<file path="config.mk">
export PLATFORM = ihp-sg13g2
export DESIGN_NAME = pattern_load_sequencer_flat
export DESIGN_NICKNAME = d
export VERILOG_FILES = /design/src/rtl/prbs_pkg.sv /design/src/rtl/pattern_load_sequencer_if.sv /design/src/rtl/byte_word_assembler.sv /design/src/rtl/pattern_load_sequencer.sv /design/src/flat_wrapper.sv
export SDC_FILE = /design/constraint.sdc
export NUM_CORES = 1
export LEC_CHECK = 0
export BUFFER_PORTS_ARGS = -buffer_cell sg13g2_buf_4
export CORE_ASPECT_RATIO = 1.1
export CORE_MARGIN = 20
export CORE_UTILIZATION = 40
export DETAILED_ROUTE_END_ITERATION = 12
export MAX_ROUTING_LAYER = Metal4
export RECOVER_POWER = 50
export SYNTH_ARGS = -nofsm -noshare
export SYNTH_HDL_FRONTEND = slang
export SYNTH_SLANG_ARGS = --single-unit
</file>
<file path="constraint.sdc">
create_clock -name clk -period 1.2 [get_ports clk]
set_input_delay 0.24 -clock clk [delete_from_list [all_inputs] [get_ports clk]]
set_output_delay 0.24 -clock clk [all_outputs]
set_load 0.005 [all_outputs]
</file>
<file path="src/rtl/prbs_pkg.sv">
// Shared definitions for the pattern load/detect sequencer.
// Contents:
//   - default bytes-per-word and lock-threshold constants
//   - sequencer state encoding
//   - helper that decodes which states consume input bytes
package prbs_pkg;

  localparam int DEFAULT_N            = 4;
  localparam int DEFAULT_MATCH_TARGET = 5;

  typedef enum logic [1:0] {
    ST_IDLE   = 2'd0,
    ST_LOAD   = 2'd1,
    ST_DETECT = 2'd2,
    ST_DONE   = 2'd3
  } seq_state_t;

  // Byte stream is only consumed while loading the pattern or detecting words.
  function automatic logic accepts_bytes(input seq_state_t s);
    return (s == ST_LOAD) || (s == ST_DETECT);
  endfunction

endpackage

</file>
<file path="src/rtl/pattern_load_sequencer_if.sv">
// Handshake and result bundle of the pattern load/detect sequencer.
// master: stream/control source (drives start, abort, byte_in, byte_valid).
// slave : the sequencer (drives byte_ready, pattern, pattern_valid,
//         word_match, word_mismatch, found, busy).
interface pattern_load_sequencer_if
  import prbs_pkg::*;
#(
  parameter int N = DEFAULT_N
);

  logic           start;
  logic           abort;
  logic [7:0]     byte_in;
  logic           byte_valid;
  logic           byte_ready;
  logic [8*N-1:0] pattern;
  logic           pattern_valid;
  logic           word_match;
  logic           word_mismatch;
  logic           found;
  logic           busy;

  modport master (
    output start, abort, byte_in, byte_valid,
    input  byte_ready, pattern, pattern_valid, word_match, word_mismatch,
           found, busy
  );

  modport slave (
    input  start, abort, byte_in, byte_valid,
    output byte_ready, pattern, pattern_valid, word_match, word_mismatch,
           found, busy
  );

endinterface

</file>
<file path="src/rtl/byte_word_assembler.sv">
// Assembles a serial byte stream into an N-byte word, lane 0 first.
// Ports:
//   clk, rst   - clock, synchronous active-high reset
//   clear      - zero the word and restart at lane 0 (wins over enable)
//   enable     - write byte_in into the current lane and advance
//   byte_in    - incoming byte
//   word       - registered word; lane k in [8k+7:8k]
//   last_lane  - the next enabled byte lands in lane N-1
module byte_word_assembler
  import prbs_pkg::*;
#(
  parameter int N = DEFAULT_N
) (
  input  logic           clk,
  input  logic           rst,
  input  logic           clear,
  input  logic           enable,
  input  logic [7:0]     byte_in,
  output logic [8*N-1:0] word,
  output logic           last_lane
);

  localparam int CW = $clog2(N);

  logic [CW-1:0]  lane_r;
  logic [8*N-1:0] word_r;

  // Lane pointer and word storage; pointer wraps to lane 0 after lane N-1.
  always_ff @(posedge clk) begin
    if (rst || clear) begin
      lane_r <= {CW{1'b0}};
      word_r <= {(8*N){1'b0}};
    end else if (enable) begin
      for (int k = 0; k < N; k++) begin
        if (lane_r == CW'(k)) begin
          word_r[8*k +: 8] <= byte_in;
        end
      end
      lane_r <= (lane_r == CW'(N-1)) ? {CW{1'b0}} : lane_r + CW'(1);
    end
  end

  assign word      = word_r;
  assign last_lane = (lane_r == CW'(N-1));

endmodule

</file>
<file path="src/rtl/pattern_load_sequencer.sv">
// Loads an N-byte reference pattern from a byte stream, then compares
// subsequent N-byte words against it and declares lock after MATCH_TARGET
// consecutive matches.
// Ports:
//   clk  - single clock, rising edge
//   rst  - synchronous active-high reset
//   bus  - slave side of pattern_load_sequencer_if (start/abort control,
//          byte stream handshake, pattern, match pulses, found, busy)
module pattern_load_sequencer
  import prbs_pkg::*;
#(
  parameter int N            = DEFAULT_N,
  parameter int MATCH_TARGET = DEFAULT_MATCH_TARGET
) (
  input  logic                     clk,
  input  logic                     rst,
  pattern_load_sequencer_if.slave  bus
);

  seq_state_t     state_r, next_state_s;
  logic [7:0]     match_cnt_r, match_cnt_next_s, cnt_inc_s;
  logic           found_r, found_next_s;
  logic           pattern_valid_r, pattern_valid_next_s;
  logic           word_match_r, word_mismatch_r;
  logic           match_pulse_s, mismatch_pulse_s;
  logic           byte_ready_r, busy_r;
  logic           accept_s, load_acc_s, det_acc_s;
  logic           pat_clear_s, det_clear_s;
  logic           pat_last_s, det_last_s, word_eq_s;
  logic [8*N-1:0] pat_word_s, det_word_s, cand_word_s;

  // abort blocks acceptance so no lane is written in the abort cycle
  assign accept_s   = bus.byte_valid & byte_ready_r & ~bus.abort;
  assign load_acc_s = accept_s & (state_r == ST_LOAD);
  assign det_acc_s  = accept_s & (state_r == ST_DETECT);

  // Match counter saturates instead of wrapping
  assign cnt_inc_s  = (match_cnt_r == 8'hFF) ? 8'hFF : match_cnt_r + 8'd1;

  byte_word_assembler #(.N(N)) u_pattern_asm (
    .clk       (clk),
    .rst       (rst),
    .clear     (pat_clear_s),
    .enable    (load_acc_s),
    .byte_in   (bus.byte_in),
    .word      (pat_word_s),
    .last_lane (pat_last_s)
  );

  byte_word_assembler #(.N(N)) u_detect_asm (
    .clk       (clk),
    .rst       (rst),
    .clear     (det_clear_s),
    .enable    (det_acc_s),
    .byte_in   (bus.byte_in),
    .word      (det_word_s),
    .last_lane (det_last_s)
  );

  // Completed detect word: stored lanes plus the byte arriving in the last lane.
  always_comb begin
    cand_word_s                = det_word_s;
    cand_word_s[8*N-1 -: 8]    = bus.byte_in;
  end

  assign word_eq_s = (cand_word_s == pat_word_s);

  // Next-state, counter and flag updates; abort overrides everything else.
  always_comb begin
    next_state_s         = state_r;
    match_cnt_next_s     = match_cnt_r;
    found_next_s         = found_r;
    pattern_valid_next_s = pattern_valid_r;
    match_pulse_s        = 1'b0;
    mismatch_pulse_s     = 1'b0;
    pat_clear_s          = 1'b0;
    det_clear_s          = 1'b0;

    if (bus.abort) begin
      next_state_s         = ST_IDLE;
      match_cnt_next_s     = 8'd0;
      found_next_s         = 1'b0;
      pattern_valid_next_s = 1'b0;
      pat_clear_s          = 1'b1;
      det_clear_s          = 1'b1;
    end else begin
      case (state_r)
        ST_IDLE, ST_DONE: begin
          if (bus.start) begin
            next_state_s         = ST_LOAD;
            match_cnt_next_s     = 8'd0;
            found_next_s         = 1'b0;
            pattern_valid_next_s = 1'b0;
            pat_clear_s          = 1'b1;
            det_clear_s          = 1'b1;
          end else begin
            next_state_s = state_r;
          end
        end
        ST_LOAD: begin
          if (load_acc_s && pat_last_s) begin
            next_state_s         = ST_DETECT;
            pattern_valid_next_s = 1'b1;
            det_clear_s          = 1'b1;
          end else begin
            next_state_s = ST_LOAD;
          end
        end
        ST_DETECT: begin
          if (det_acc_s && det_last_s) begin
            if (word_eq_s) begin
              match_pulse_s    = 1'b1;
              match_cnt_next_s = cnt_inc_s;
              if (cnt_inc_s >= 8'(MATCH_TARGET)) begin
                next_state_s = ST_DONE;
                found_next_s = 1'b1;
              end else begin
                next_state_s = ST_DETECT;
              end
            end else begin
              mismatch_pulse_s = 1'b1;
              match_cnt_next_s = 8'd0;
            end
          end else begin
            next_state_s = ST_DETECT;
          end
        end
        default: begin
          next_state_s = ST_IDLE;
        end
      endcase
    end
  end

  // State, counter and registered outputs; byte_ready/busy follow the next state.
  always_ff @(posedge clk) begin
    if (rst) begin
      state_r         <= ST_IDLE;
      match_cnt_r     <= 8'd0;
      found_r         <= 1'b0;
      pattern_valid_r <= 1'b0;
      word_match_r    <= 1'b0;
      word_mismatch_r <= 1'b0;
      byte_ready_r    <= 1'b0;
      busy_r          <= 1'b0;
    end else begin
      state_r         <= next_state_s;
      match_cnt_r     <= match_cnt_next_s;
      found_r         <= found_next_s;
      pattern_valid_r <= pattern_valid_next_s;
      word_match_r    <= match_pulse_s;
      word_mismatch_r <= mismatch_pulse_s;
      byte_ready_r    <= accepts_bytes(next_state_s);
      busy_r          <= accepts_bytes(next_state_s);
    end
  end

  assign bus.byte_ready    = byte_ready_r;
  assign bus.pattern       = pat_word_s;
  assign bus.pattern_valid = pattern_valid_r;
  assign bus.word_match    = word_match_r;
  assign bus.word_mismatch = word_mismatch_r;
  assign bus.found         = found_r;
  assign bus.busy          = busy_r;

endmodule

</file>
<file path="src/flat_wrapper.sv">
// flat-port wrapper written by rule: the top's interface ports become plain ports
module pattern_load_sequencer_flat import prbs_pkg::*;
#(
  parameter int N            = DEFAULT_N,
  parameter int MATCH_TARGET = DEFAULT_MATCH_TARGET
)
  (clk, rst, bus_start, bus_abort, bus_byte_in, bus_byte_valid, bus_byte_ready, bus_pattern, bus_pattern_valid, bus_word_match, bus_word_mismatch, bus_found, bus_busy);
  pattern_load_sequencer_if #(.N(N)) bus_i ();
  input  logic clk;
  input  logic rst;
  input wire logic [$bits(bus_i.start)-1:0] bus_start;
  input wire logic [$bits(bus_i.abort)-1:0] bus_abort;
  input wire logic [$bits(bus_i.byte_in)-1:0] bus_byte_in;
  input wire logic [$bits(bus_i.byte_valid)-1:0] bus_byte_valid;
  output wire logic [$bits(bus_i.byte_ready)-1:0] bus_byte_ready;
  output wire logic [$bits(bus_i.pattern)-1:0] bus_pattern;
  output wire logic [$bits(bus_i.pattern_valid)-1:0] bus_pattern_valid;
  output wire logic [$bits(bus_i.word_match)-1:0] bus_word_match;
  output wire logic [$bits(bus_i.word_mismatch)-1:0] bus_word_mismatch;
  output wire logic [$bits(bus_i.found)-1:0] bus_found;
  output wire logic [$bits(bus_i.busy)-1:0] bus_busy;
  assign bus_i.start = bus_start;
  assign bus_i.abort = bus_abort;
  assign bus_i.byte_in = bus_byte_in;
  assign bus_i.byte_valid = bus_byte_valid;
  assign bus_byte_ready = bus_i.byte_ready;
  assign bus_pattern = bus_i.pattern;
  assign bus_pattern_valid = bus_i.pattern_valid;
  assign bus_word_match = bus_i.word_match;
  assign bus_word_mismatch = bus_i.word_mismatch;
  assign bus_found = bus_i.found;
  assign bus_busy = bus_i.busy;
  pattern_load_sequencer #(.N(N), .MATCH_TARGET(MATCH_TARGET)) u_core (.clk(clk), .rst(rst), .bus(bus_i));
endmodule
</file>
# ---- Yosys cells after proc, flatten, opt, wreduce, memory -nomap -nowiden
# Index checks and enable logic that the tools add are counted.
dict set report word_totals {
  reg_bits 75
  in_bits 13
  output_inout_bits 38
}
dict set report classes {
  addsub 3
  n_lt_le_gt_ge 1
  eq_ne 18
  mux 29
  bitwise 7
  n_reduce_logical 23
}
# cell n
set ops {}
lappend ops {{$eq 32x32->1} 1}
lappend ops {{$mux 8} 4}
lappend ops {{$pmux 8 s2} 1}
lappend ops {{$eq 2x2->1 const B} 7}
lappend ops {{$mux 2} 7}
lappend ops {{$reduce_and 2->1} 7}
lappend ops {{$mux 1} 13}
lappend ops {{$add 8x1->8 const B} 1}
lappend ops {{$eq 2x1->1 const B} 4}
lappend ops {{$eq 8x8->1 const B} 1}
lappend ops {{$ge 8x3->1 const B} 1}
lappend ops {{$ne 2x2->1 const B} 4}
lappend ops {{$logic_not 2->1} 3}
lappend ops {{$pmux 1 s2} 3}
lappend ops {{$pmux 2 s3} 1}
lappend ops {{$reduce_and 3->1} 2}
lappend ops {{$reduce_and 5->1} 1}
lappend ops {{$add 2x1->2 const B} 2}
lappend ops {{$and 1x1->1} 4}
lappend ops {{$reduce_bool 2->1} 2}
lappend ops {{$reduce_or 2->1} 2}
lappend ops {{$reduce_or 4->1} 1}
lappend ops {{$logic_or 1x1->1} 3}
lappend ops {{$not 1->1} 3}
lappend ops {{2 further kinds} 3}

# ---- Longest topological paths before layout
# Gate-level depths: netlist of the first run.
dict set report depth {
  ltp_word 10
  depth_mapped 7
  ltp_nobuf 5
}

# ---- Hierarchy
# A second synthesis of the first run with hierarchy kept.
dict set report hier_totals {
  cells_unflattened 422
  area_unflattened_um2 7507.9
}
# mod instances cells_per_inst area_each_um2 seq_area_each_um2
set modules_own_cells {}
lappend modules_own_cells {byte_word_assembler 2 138 2687.1 1665.6}
lappend modules_own_cells {pattern_load_sequencer 1 146 2133.7 734.8}

# ---- Least setup slack after synthesis of the first run
# Ideal clock, no wire load.
dict set report synth_path {
  path_kind {input to register}
  from {input bus_abort}
  to {register u_core.byte_ready_r, in the netlist u_core.bus.byte_ready}
  setup_time_ns 0.117
  arrival_ns 1.003
  required_ns 1.083
  path_slack_ns 0.080
  cell_stages 7
  n_path_buf 2
  cell_sequence {nand3b_1 -> buf_2 -> or4_1 -> buf_4 -> a21oi_1 -> and2_1 -> a21o_1}
}
dict set report synth_via {
  elab_chain_cells 9
  word_cells_on_any_way 13
  cone_classes {2 x eq/ne; 4 x mux; 4 x bitwise; 3 x reduce/logical}
}
# element line
set synth_rtl {}
lappend synth_rtl {{from (decl)} flat_wrapper.sv:12} ;# input wire logic [$bits(bus_i.abort)-1:0] bus_abort;
lappend synth_rtl {{$not 1->1} pattern_load_sequencer.sv:33} ;# assign accept_s = bus.byte_valid & byte_ready_r & ~bus.abort;
lappend synth_rtl {{$and 1x1->1} pattern_load_sequencer.sv:33}
lappend synth_rtl {{$and 1x1->1, on equally long branches} {pattern_load_sequencer.sv:35, pattern_load_sequencer.sv:34}}
lappend synth_rtl {{$logic_and 1x1->1, on equally long branches} {pattern_load_sequencer.sv:110, pattern_load_sequencer.sv:101}}
lappend synth_rtl {{$mux 2, on equally long branches} {pattern_load_sequencer.sv:110, pattern_load_sequencer.sv:101}}
lappend synth_rtl {{$pmux 2 s3} pattern_load_sequencer.sv:87} ;# case (state_r)
lappend synth_rtl {{$mux 2 (*)} pattern_load_sequencer.sv:79} ;# if (bus.abort) begin
lappend synth_rtl {{$eq 2x1->1 or $eq 2x2->1 (tied branches)} prbs_pkg.sv:20} ;# return (s == ST_LOAD) || (s == ST_DETECT);
lappend synth_rtl {{$logic_or 1x1->1 (*)} prbs_pkg.sv:20}
lappend synth_rtl {{to (signal assigned)} pattern_load_sequencer.sv:153} ;# byte_ready_r <= accepts_bytes(next_state_s);
lappend synth_rtl {{to (decl)} pattern_load_sequencer.sv:26} ;# logic byte_ready_r, busy_r;
# Every way passes the cells marked *; elsewhere a longest branch is shown, timed or not.
# A chain may end at the register's enable or synchronous reset.

# ---- Worst setup path after layout of the first run
dict set report layout_path {
  from {register u_core.u_pattern_asm.word_r[2], in the netlist u_core.u_pattern_asm.word[2]}
  to {register u_core.match_cnt_r[7]}
}
dict set report layout_via {
  elab_chain_cells 4
}
# element line
set layout_rtl {}
lappend layout_rtl {{from (decl)} byte_word_assembler.sv:26} ;# logic [8*N-1:0] word_r;
lappend layout_rtl {{from (signal assigned)} byte_word_assembler.sv:32} ;# word_r <= {(8*N){1'b0}};
lappend layout_rtl {{from (signal, indexed assignment)} byte_word_assembler.sv:36} ;# word_r[8*k +: 8] <= byte_in;
lappend layout_rtl {{$eq 32x32->1} pattern_load_sequencer.sv:66} ;# assign word_eq_s = (cand_word_s == pat_word_s);
lappend layout_rtl {{$mux 8} pattern_load_sequencer.sv:111} ;# if (word_eq_s) begin
lappend layout_rtl {{$mux 8} pattern_load_sequencer.sv:110} ;# if (det_acc_s && det_last_s) begin
lappend layout_rtl {{$pmux 8 s2} pattern_load_sequencer.sv:87}
lappend layout_rtl {{to (signal assigned)} pattern_load_sequencer.sv:148} ;# match_cnt_r <= match_cnt_next_s;
lappend layout_rtl {{to (decl)} pattern_load_sequencer.sv:21} ;# logic [7:0] match_cnt_r, match_cnt_next_s, cnt_inc_s;
# No other way between the ends. The select of a mux whose other input is x is not followed.

==> results.yml, run 1 <==
cts:
  cts_hold_buf: 0
  clock_latency_ps: 330
  ctsHtreeMaxLevel: 4
  numCtsBuffers: 17
  cts_buffer_depth: 2
  root_buffer: "buf_4"
  cts_tree: "built"
  clk_pin_slew_ps: 30
  cts_num_sinks: 75
sta:
  worstMarginPinSlew_ps: 240
  hold_viol: 0
  clock_skew_ps: 5.23
  worst_slack_ps: -116
  rsz0062_at_grt: "yes"
  drv_fanout: 1
  setup_viol: 11
  finalCritPeriodShare_pct: 110
  whs_ps: 185
  fmax_mhz: 760
  slew_violations: 0
  setup_tns_ps: -840
  max_slew_margin_pct: 90.4
  min_period_ps: 1320
route:
  drc_errors: 0
  wire_per_inst_um: 23.5
  route.vias.total: 3551
  via_per_inst: 5.32
  drt-total-wl_um: 15700
  metal3_length_um: 6460
  top_layer: "Metal4"
  routed-wl-metal4_um: 473
  drt_pre_antenna_iters: 4
  drt-initial-drc-count: 130
  drtAntennaViolNets: 0
  wl_metal2_um: 8770
place:
  postPlaceCellArea_sq_um: 9020
  dpl.cell_count: 636
  hpwl_um: 12100
  io_buffers: 50
  gp_congestion: 0.610
  pre_cts_slack_ps: -224
pwr:
  p_comb_share_pct: 3.6
  pwr_density_cell_nw_per_um2: 549
  switchingPower_mw: 0.813
  intPower_mw: 4.48
  pwr-share-seq_pct: 64.0
  ir_drop_mv: 27.2
  clock_power_share_pct: 32.4
  total_power_mw: 5.29
  switching_share_pct: 15.4
  p_leak_nw: 478
synthesis:
  avgSynthCellArea_sq_um: 16.3
  yosysWarnings: 1
  synth_seq_area_share_pct: 53.5
  synth_cells: 421
  synth_ff_type: "dfrbpq_1"
  synth_area_sq_um: 6860
  yosysUniqueCellTypes: 31
  synth_seq_cells: 75
min_path:
  hold_start: "bus_start"
  hold_path_depth: 4
  hp-class: "input pin to register"
  holdPathEnd: "u_core.bus.byte_ready$_SDFF_PP0_"
layout:
  final_cell_area_sq_um: 9630
  fin_util_pct: 58.5
  area_growth_pct: 40.3
  layout_commonest_cell: "nand2_1"
  final_cell_mix: "128 x nand2_1, 89 x buf_1, 75 x tiehi"
  insertedDiodeCount: 0
  finalNetCount: 678
  stdcell_count: 668
  drive_gt1_share_pct: 18.9
critical_path:
  worstPathArrival_ps: 1510
  ff2ff_setup_slack_ps: -120
  timing.rr.end: "u_core.match_cnt_r[7]$_SDFFE_PP0P_"
  crit_required_ps: 1400
  reg2reg_depth: 8
  crit_path_max_fanout: 3
  reg2reg_from: "u_core.u_pattern_asm.word[2]$_SDFFE_PP0P_"
  startpoint_type: "register"
  crit_type: "register to register"
  crit_path_end_kind: "register"
floorplan:
  die_width_um: 165
  die_h_um: 177
  dieArea_sq_um: 29200
  start_util_pct: 41.7
  ios: 51
  nWellTaps: 0
  rows: 35
  coreArea_sq_um: 16400
grt:
  grt_pass1_wl_um: 24500
  grt_pass1_vias: 3649
  antenna_found_initial: 0
  overflow: 0
  grt_max_degree: 17
  grt_usage_pct: 10.4
status:
  status: "finished, violations left"
  failed_checks: "max-fanout violations, negative setup slack"
flow_run:
  cap_viol_max_count: 0
[registers in the layout (all words and copies together) (netlist names)]
| register | flops |
|---|---|
| u_core.u_pattern_asm.lane_r | 2 |
| u_core.bus.word_mismatch | 1 |
| u_core.bus.pattern_valid | 1 |
| u_core.bus.found | 1 |
| u_core.bus.word_match | 1 |
| u_core.bus.byte_ready | 1 |
| u_core.u_detect_asm.word | 24 |
| u_core.u_pattern_asm.word | 32 |
| u_core.state_r | 2 |
| u_core.match_cnt_r | 8 |
| u_core.u_detect_asm.lane_r | 2 |
[routing by layer]
layer   GRT usage, %  up-vias
Metal1             -     1896
Metal2          19.5     1581
Metal3          11.2       74
Metal4         0.232        0
Metal5             -        -
[critical path: stages, from the launching register on]
cell	delay (ps)
dfrbpq_2	200
xnor2_1	110
nand4_1	150
nor4_2	210
buf_2	140
nand3_1	130
buf_1	110
buf_1	70
a22oi_1	60
[Yosys cell counts, types with 4 or more instances]
master	count	area, sq um
nand3_1	11	99.8
and3_1	4	50.8
and2_1	12	109
nand2_1	129	936
buf_2	8	72.6
buf_1	12	87.1
nand4_1	16	174
a221oi_1	4	58.1
xnor2_1	33	479
dfrbpq_1	75	3670
nor2_1	7	50.8
inv_1	11	59.9
a21oi_1	67	608
[layout make-up]
cell class / instances / area (sq um)
fillers: 901 / 6820
tie cells: 75 / 544
multi-input cells: 313 / 2960
repair buffers: 172 / 1930
clock buffers: 17 / 392
flip-flops and latches: 75 / 3710
inverters: 11 / 59.9
clock inverters: 5 / 27.2
[timing repair]
action,in CTS,in global routing
setup endpoints to repair,13,55
pin swaps,15,20
setup buffers,6,4
resized for setup,5,29
[power groups by stage]
stage / Sequential (mW) / Clock, mW / Combinational (mW)
after floorplan: 3.42 / 0 / 0.0721
after global placement: 3.42 / 0 / 0.174
after detailed placement: 3.42 / 0 / 0.175
after CTS: 3.38 / 1.74 / 0.178
after global routing: 3.38 / 1.84 / 0.209
final: 3.39 / 1.71 / 0.190
[kinds of logic (layout without fill, tap and decap cells)]
kind of cell	count (synthesis)	after routing	synth area share, %
flip-flops	75	75	53.5
AND/OR/NAND/NOR	203	203	25.3
buffers and inverters	32	205	3.41
other	1	75	0.106
AO/OA/AOI/OAI	77	77	10.6
XOR/XNOR	33	33	6.98
[worst max-delay path by stage]
stage | end | cells past startpoint | from | slack [ps]
3_5_place_dp | u_core.match_cnt_r[4]$_SDFFE_PP0P_ | 7 | bus_byte_in[0] | -220
6_report | u_core.match_cnt_r[7]$_SDFFE_PP0P_ | 8 | u_core.u_pattern_asm.word[2]$_SDFFE_PP0P_ | -120
3_3_place_gp | u_core.match_cnt_r[4]$_SDFFE_PP0P_ | 7 | bus_byte_in[0] | -190
2_1_floorplan | u_core.bus.byte_ready$_SDFF_PP0_ | 7 | bus_abort | 80
4_1_cts | u_core.match_cnt_r[3]$_SDFFE_PP0P_ | 7 | u_core.u_pattern_asm.word[2]$_SDFFE_PP0P_ | -120
5_1_grt | u_core.match_cnt_r[6]$_SDFFE_PP0P_ | 7 | u_core.u_pattern_asm.word[4]$_SDFFE_PP0P_ | -200
(Power assumes the default switching activity.)
==> run 2, diff against run 1 <==
==> constraint.sdc (replaced) <==
create_clock -name clk -period 1.2 [get_ports clk]
set_input_delay 0.12 -clock clk [delete_from_list [all_inputs] [get_ports clk]]
set_output_delay 0.12 -clock clk [all_outputs]
set_load 0.005 [all_outputs]
==> results.yml, run 2 (synthesis gave the netlist of run 1 again) <==
sta:
  worst_slack_ps: -185
  rsz0062_at_grt: "yes"
  min_period_ps: 1390
  whs_ps: 67.9
  max_slew_margin_pct: 89.3
  slew_violations: 0
  hold_viol: 0
  setup_viol: 28
  worstMarginPinSlew_ps: 267
  setup_tns_ps: -1950
  fmax_mhz: 722
  clock_skew_ps: 3.68
  finalCritPeriodShare_pct: 115
  drv_fanout: 1
cts:
  clk_pin_slew_ps: 30
  cts_buffer_depth: 2
  clock_latency_ps: 330
  numCtsBuffers: 17
  cts_hold_buf: 0
  root_buffer: "buf_4"
  ctsHtreeMaxLevel: 4
  cts_tree: "built"
  cts_num_sinks: 75
route:
  drt-total-wl_um: 16300
  drt-initial-drc-count: 184
  drtAntennaViolNets: 0
  drc_errors: 0
  via_per_inst: 5.50
  route.vias.total: 3688
  drt_pre_antenna_iters: 4
  wire_per_inst_um: 24.3
layout:
  finalNetCount: 681
  area_growth_pct: 39.6
  largest_reg_flops: 32
  fillers: 911
  final_cell_mix: "119 x nand2_1, 98 x buf_1, 75 x tiehi"
  final_cell_area_sq_um: 9580
  drive_gt1_share_pct: 13.7
  layout_commonest_cell: "nand2_1"
  stdcell_count: 671
  insertedDiodeCount: 0
critical_path:
  worstPathArrival_ps: 1590
  startpoint_type: "register"
  reg2reg_from: "u_core.u_pattern_asm.word[18]$_SDFFE_PP0P_"
  ff2ff_setup_slack_ps: -190
  crit_path_end_kind: "register"
  startpoint: "u_core.u_pattern_asm.word[18]$_SDFFE_PP0P_"
  timing.rr.end: "u_core.match_cnt_r[0]$_SDFFE_PP0P_"
  reg2reg_depth: 7
  crit_path_max_fanout: 8
  crit_required_ps: 1400
  crit_type: "register to register"
  cp-endpoint: "u_core.match_cnt_r[0]$_SDFFE_PP0P_"
pwr:
  switching_share_pct: 15.2
  clock_power_share_pct: 32.2
  switchingPower_mw: 0.801
  pwr_density_cell_nw_per_um2: 550
  pwr-share-seq_pct: 64.3
  ir_drop_mv: 11.0
  p_leak_nw: 469
  intPower_mw: 4.47
  p_comb_share_pct: 3.5
grt:
  overflow: 0
  grt_max_degree: 17
  grt_usage_pct: 10.5
  grt_pass1_wl_um: 24800
  grt_pass1_vias: 3675
  antenna_found_initial: 0
floorplan:
  die_width_um: 165
  ios: 51
  start_util_pct: 41.7
  dieArea_sq_um: 29200
  nWellTaps: 0
  die_h_um: 177
  coreArea_sq_um: 16400
  rows: 35
place:
  gp_congestion: 0.607
  pre_cts_slack_ps: -165
  dpl.cell_count: 634
  postPlaceCellArea_sq_um: 8860
  hpwl_um: 12300
  io_buffers: 50
min_path:
  hp-class: "input pin to register"
status:
  failed_checks: "max-fanout violations, negative setup slack"
  status: "finished, violations left"
flow_run:
  cap_viol_max_count: 0
==> run 2: changes by cell type in the layout (fill, tap and decap cells not counted), moves of 8 or more <==
cell	change
dfrbpq_1	+18
nand2_1	-9
a21oi_1	-8
buf_1	+9
nand2_2	+9
buf_4	-38
dlygate4sd2_1	+31
dfrbpq_2	-18
a21oi_2	+8
==> run 2: repair_timing <==
item / in CTS / in global routing
setup buffers: 6 / 9
pin swaps: 18 / 12
endpoints found under the setup margin: 22 / 71
gates resized for setup: 10 / 35
==> run 2: worst min-delay path by stage <==
stage	endpoint	startpoint	slack [ps]	depth (start not counted)
5_1_grt	u_core.state_r[1]$_SDFF_PP0_	bus_start	50	4
3_5_place_dp	u_core.bus.pattern_valid$_SDFFE_PP0P_	u_core.bus.pattern_valid$_SDFFE_PP0P_	300	2
6_report	u_core.bus.byte_ready$_SDFF_PP0_	bus_start	70	4
2_1_floorplan	u_core.u_detect_asm.word[15]$_SDFFE_PP0P_	bus_byte_in[7]	220	2
4_1_cts	u_core.bus.byte_ready$_SDFF_PP0_	bus_start	50	4
3_3_place_gp	u_core.match_cnt_r[5]$_SDFFE_PP0P_	u_core.match_cnt_r[5]$_SDFFE_PP0P_	290	2
==> run 2: critical path, cell delays in order, from the launching register on <==
cell and delay (ps):
dfrbpq_1 190, xnor2_1 170, nand4_1 180, nor4_2 240
buf_2 180, buf_2 100, nand4_1 100, a21oi_1 100
==> run 2: final cells by class <==
| class | count | area (sq um) | share of cell area [%] |
|---|---|---|---|
| flip-flops and latches | 75 | 3680 | 38.4 |
| multi-input cells | 313 | 3050 | 31.8 |
| repair buffers | 175 | 1830 | 19.1 |
| tie cells | 75 | 544 | 5.68 |
| clock buffers | 17 | 392 | 4.09 |
| inverters | 11 | 59.9 | 0.625 |
| clock inverters | 5 | 27.2 | 0.284 |
==> run 2: routing by layer <==
layer | wire, um | GRT usage [%]
Metal2 | 9210 | 20.1
Metal3 | 6530 | 11.3
Metal4 | 541 | 0
Metal5 | 0 | -
==> run 2: stage by stage <==
step | utilization [%] | power (mW)
floorplan | - | 3.49
global placement | 53.8 | 3.58
detailed placement | 53.8 | 3.59
CTS | 56.9 | 5.29
global route | 58.2 | 5.40
finish | 58.2 | 5.27
==> run 2: power groups by stage <==
| stage | logic (mW) | clock network (mW) | registers, mW |
|---|---|---|---|
| after floorplan | 0.0721 | 0 | 3.42 |
| after global placement | 0.165 | 0 | 3.42 |
| after detailed placement | 0.165 | 0 | 3.42 |
| after CTS | 0.169 | 1.74 | 3.38 |
| after global routing | 0.201 | 1.82 | 3.38 |
| final | 0.183 | 1.70 | 3.39 |
==> run 3, diff against run 2 <==
--- a/config.mk
+++ b/config.mk
@@ -6,11 +6,14 @@
 export NUM_CORES = 1
 export LEC_CHECK = 0
 export BUFFER_PORTS_ARGS = -buffer_cell sg13g2_buf_4
+export CELL_PAD_IN_SITES_DETAIL_PLACEMENT = 1
+export CELL_PAD_IN_SITES_GLOBAL_PLACEMENT = 2
 export CORE_ASPECT_RATIO = 1.1
 export CORE_MARGIN = 20
-export CORE_UTILIZATION = 40
+export CORE_UTILIZATION = 38
 export DETAILED_ROUTE_END_ITERATION = 12
 export MAX_ROUTING_LAYER = Metal4
+export PLACE_DENSITY_LB_ADDON = 0.1
 export RECOVER_POWER = 50
 export SYNTH_ARGS = -nofsm -noshare
 export SYNTH_HDL_FRONTEND = slang
==> results.yml, run 3 (synthesis gave the netlist of run 1 again) <==
status:
  status: "finished, violations left"
  failed_checks: "max-fanout violations, negative setup slack"
cts:
  clock_latency_ps: 340
  cts_tree: "built"
  cts_num_sinks: 75
  numCtsBuffers: 17
  root_buffer: "buf_4"
  clk_pin_slew_ps: 30
  cts_buffer_depth: 2
  ctsHtreeMaxLevel: 4
grt:
  grt_usage_pct: 10.8
  overflow: 0
  grt_pass1_vias: 3810
  grt_pass1_wl_um: 26500
  antenna_found_initial: 0
  grt_max_degree: 17
critical_path:
  reg2reg_depth: 8
  startpoint_type: "register"
  cp_slowest_cell: "nor4_2"
  crit_path_max_fanout: 4
  critical_path_buf_inv_count: 3
  crit_path_end_kind: "register"
  cp.depth: 8
  crit_required_ps: 1410
  cpPeakStageDelay_ps: 220
  critical-path-top-delay-family: "simple AND/OR/NAND/NOR gates"
  crit_type: "register to register"
  path_cells: "xnor2_1 -> nand4_1 -> nor4_2 -> buf_2 -> buf_2 -> buf_8 -> nand4_1 -> a21oi_1"
  worstPathArrival_ps: 1580
sta:
  worst_slack_ps: -169
  slew_violations: 0
  hold_viol: 0
  fmax_mhz: 731
  rsz0062_at_grt: "yes"
  finalCritPeriodShare_pct: 114
  max_slew_margin_pct: 89.2
  setup_viol: 14
  whs_ps: 58.4
  worstMarginPinSlew_ps: 270
  min_period_ps: 1370
  drv_fanout: 1
  clock_skew_ps: 5.47
layout:
  final_cell_mix: "112 x buf_1, 101 x nand2_1, 75 x tiehi"
  largest_reg_flops: 32
  finalNetCount: 706
  layout_commonest_cell: "buf_1"
  final_cell_area_sq_um: 10300
  stdcell_count: 696
  area_growth_pct: 50.2
  insertedDiodeCount: 0
  drive_gt1_share_pct: 26.1
  fin_util_pct: 59.3
min_path:
  hold_path_depth: 4
  hp-class: "input pin to register"
place:
  dpl.cell_count: 645
  io_buffers: 50
  hpwl_um: 13400
  postPlaceCellArea_sq_um: 8950
  gp_congestion: 0.611
route:
  routed-wl-metal4_um: 511
  wire_per_inst_um: 26.0
  drt_pre_antenna_iters: 4
  drt-total-wl_um: 18100
  drtAntennaViolNets: 0
  drt-initial-drc-count: 145
  drc_errors: 0
  via_per_inst: 5.29
  wl_metal2_um: 10600
  metal3_length_um: 7020
  route.vias.total: 3683
floorplan:
  die_width_um: 168
  nWellTaps: 0
  start_util_pct: 39.5
  coreArea_sq_um: 17400
  ios: 51
  dieArea_sq_um: 30400
  rows: 36
  die_h_um: 181
pwr:
  pwr_density_cell_nw_per_um2: 517
  p_leak_nw: 432
  ir_drop_mv: 5.04
flow_run:
  cap_viol_max_count: 0
## run 3: metal layers
metal	global-route usage (%)	part of all wire (%)	vias up
Metal3	11.2	39	57
Metal1	-	-	1955
Metal5	-	0	-
Metal2	21.1	58	1671
Metal4	0	2.8	0
## run 3: repair_timing
action | 4_1_cts | 5_1_grt
hold buffers | 0 | 0
endpoints found under the setup margin | 44 | 71
pin swaps | 22 | 34
resized for setup | 8 | 119
setup buffers | 8 | 22
## run 3: power by group
group,total [mW],internal (mW),switching (mW)
Combinational,0.229,0.0941,0.134
Clock,1.71,1.02,0.696
Sequential,3.39,3.38,0.00115
Total,5.33,4.50,0.832
## run 3: final timing paths
path / startpoint / endpoint / slack (ps)
worst min register to register: u_core.bus.found$_SDFFE_PP0P_ / u_core.bus.found$_SDFFE_PP0P_ / 290
worst max-delay path: u_core.u_pattern_asm.word[25]$_SDFFE_PP0P_ / u_core.bus.found$_SDFFE_PP0P_ / -170
worst max register to register: u_core.u_pattern_asm.word[25]$_SDFFE_PP0P_ / u_core.bus.found$_SDFFE_PP0P_ / -170
worst min-delay path: bus_start / u_core.state_r[1]$_SDFF_PP0_ / 60
## run 3: worst reg2reg max path, stage delays in order (launching register included)
cell      delay [ps]
dfrbpq_2         200
xnor2_1           90
nand4_1          200
nor4_2           220
buf_2            150
buf_2             90
buf_8             70
nand4_1          120
a21oi_1          100
## run 3: area by class of cell
| cell class | instances | area (sq um) |
|---|---|---|
| clock buffers | 17 | 392 |
| repair buffers | 200 | 2290 |
| flip-flops and latches | 75 | 3690 |
| fillers | 1178 | 7070 |
| multi-input cells | 313 | 3300 |
| tie cells | 75 | 544 |
| inverters | 11 | 59.9 |
| clock inverters | 5 | 27.2 |
## run 3: through the flow
step | power (mW) | setup slack, ps | setup TNS, ps
global placement | 3.59 | -156 | -1590
floorplan | 3.49 | 129 | 0
detailed placement | 3.59 | -259 | -2060
finish | 5.33 | -169 | -1330
CTS | 5.31 | -175 | -1470
global route | 5.47 | -269 | -4880
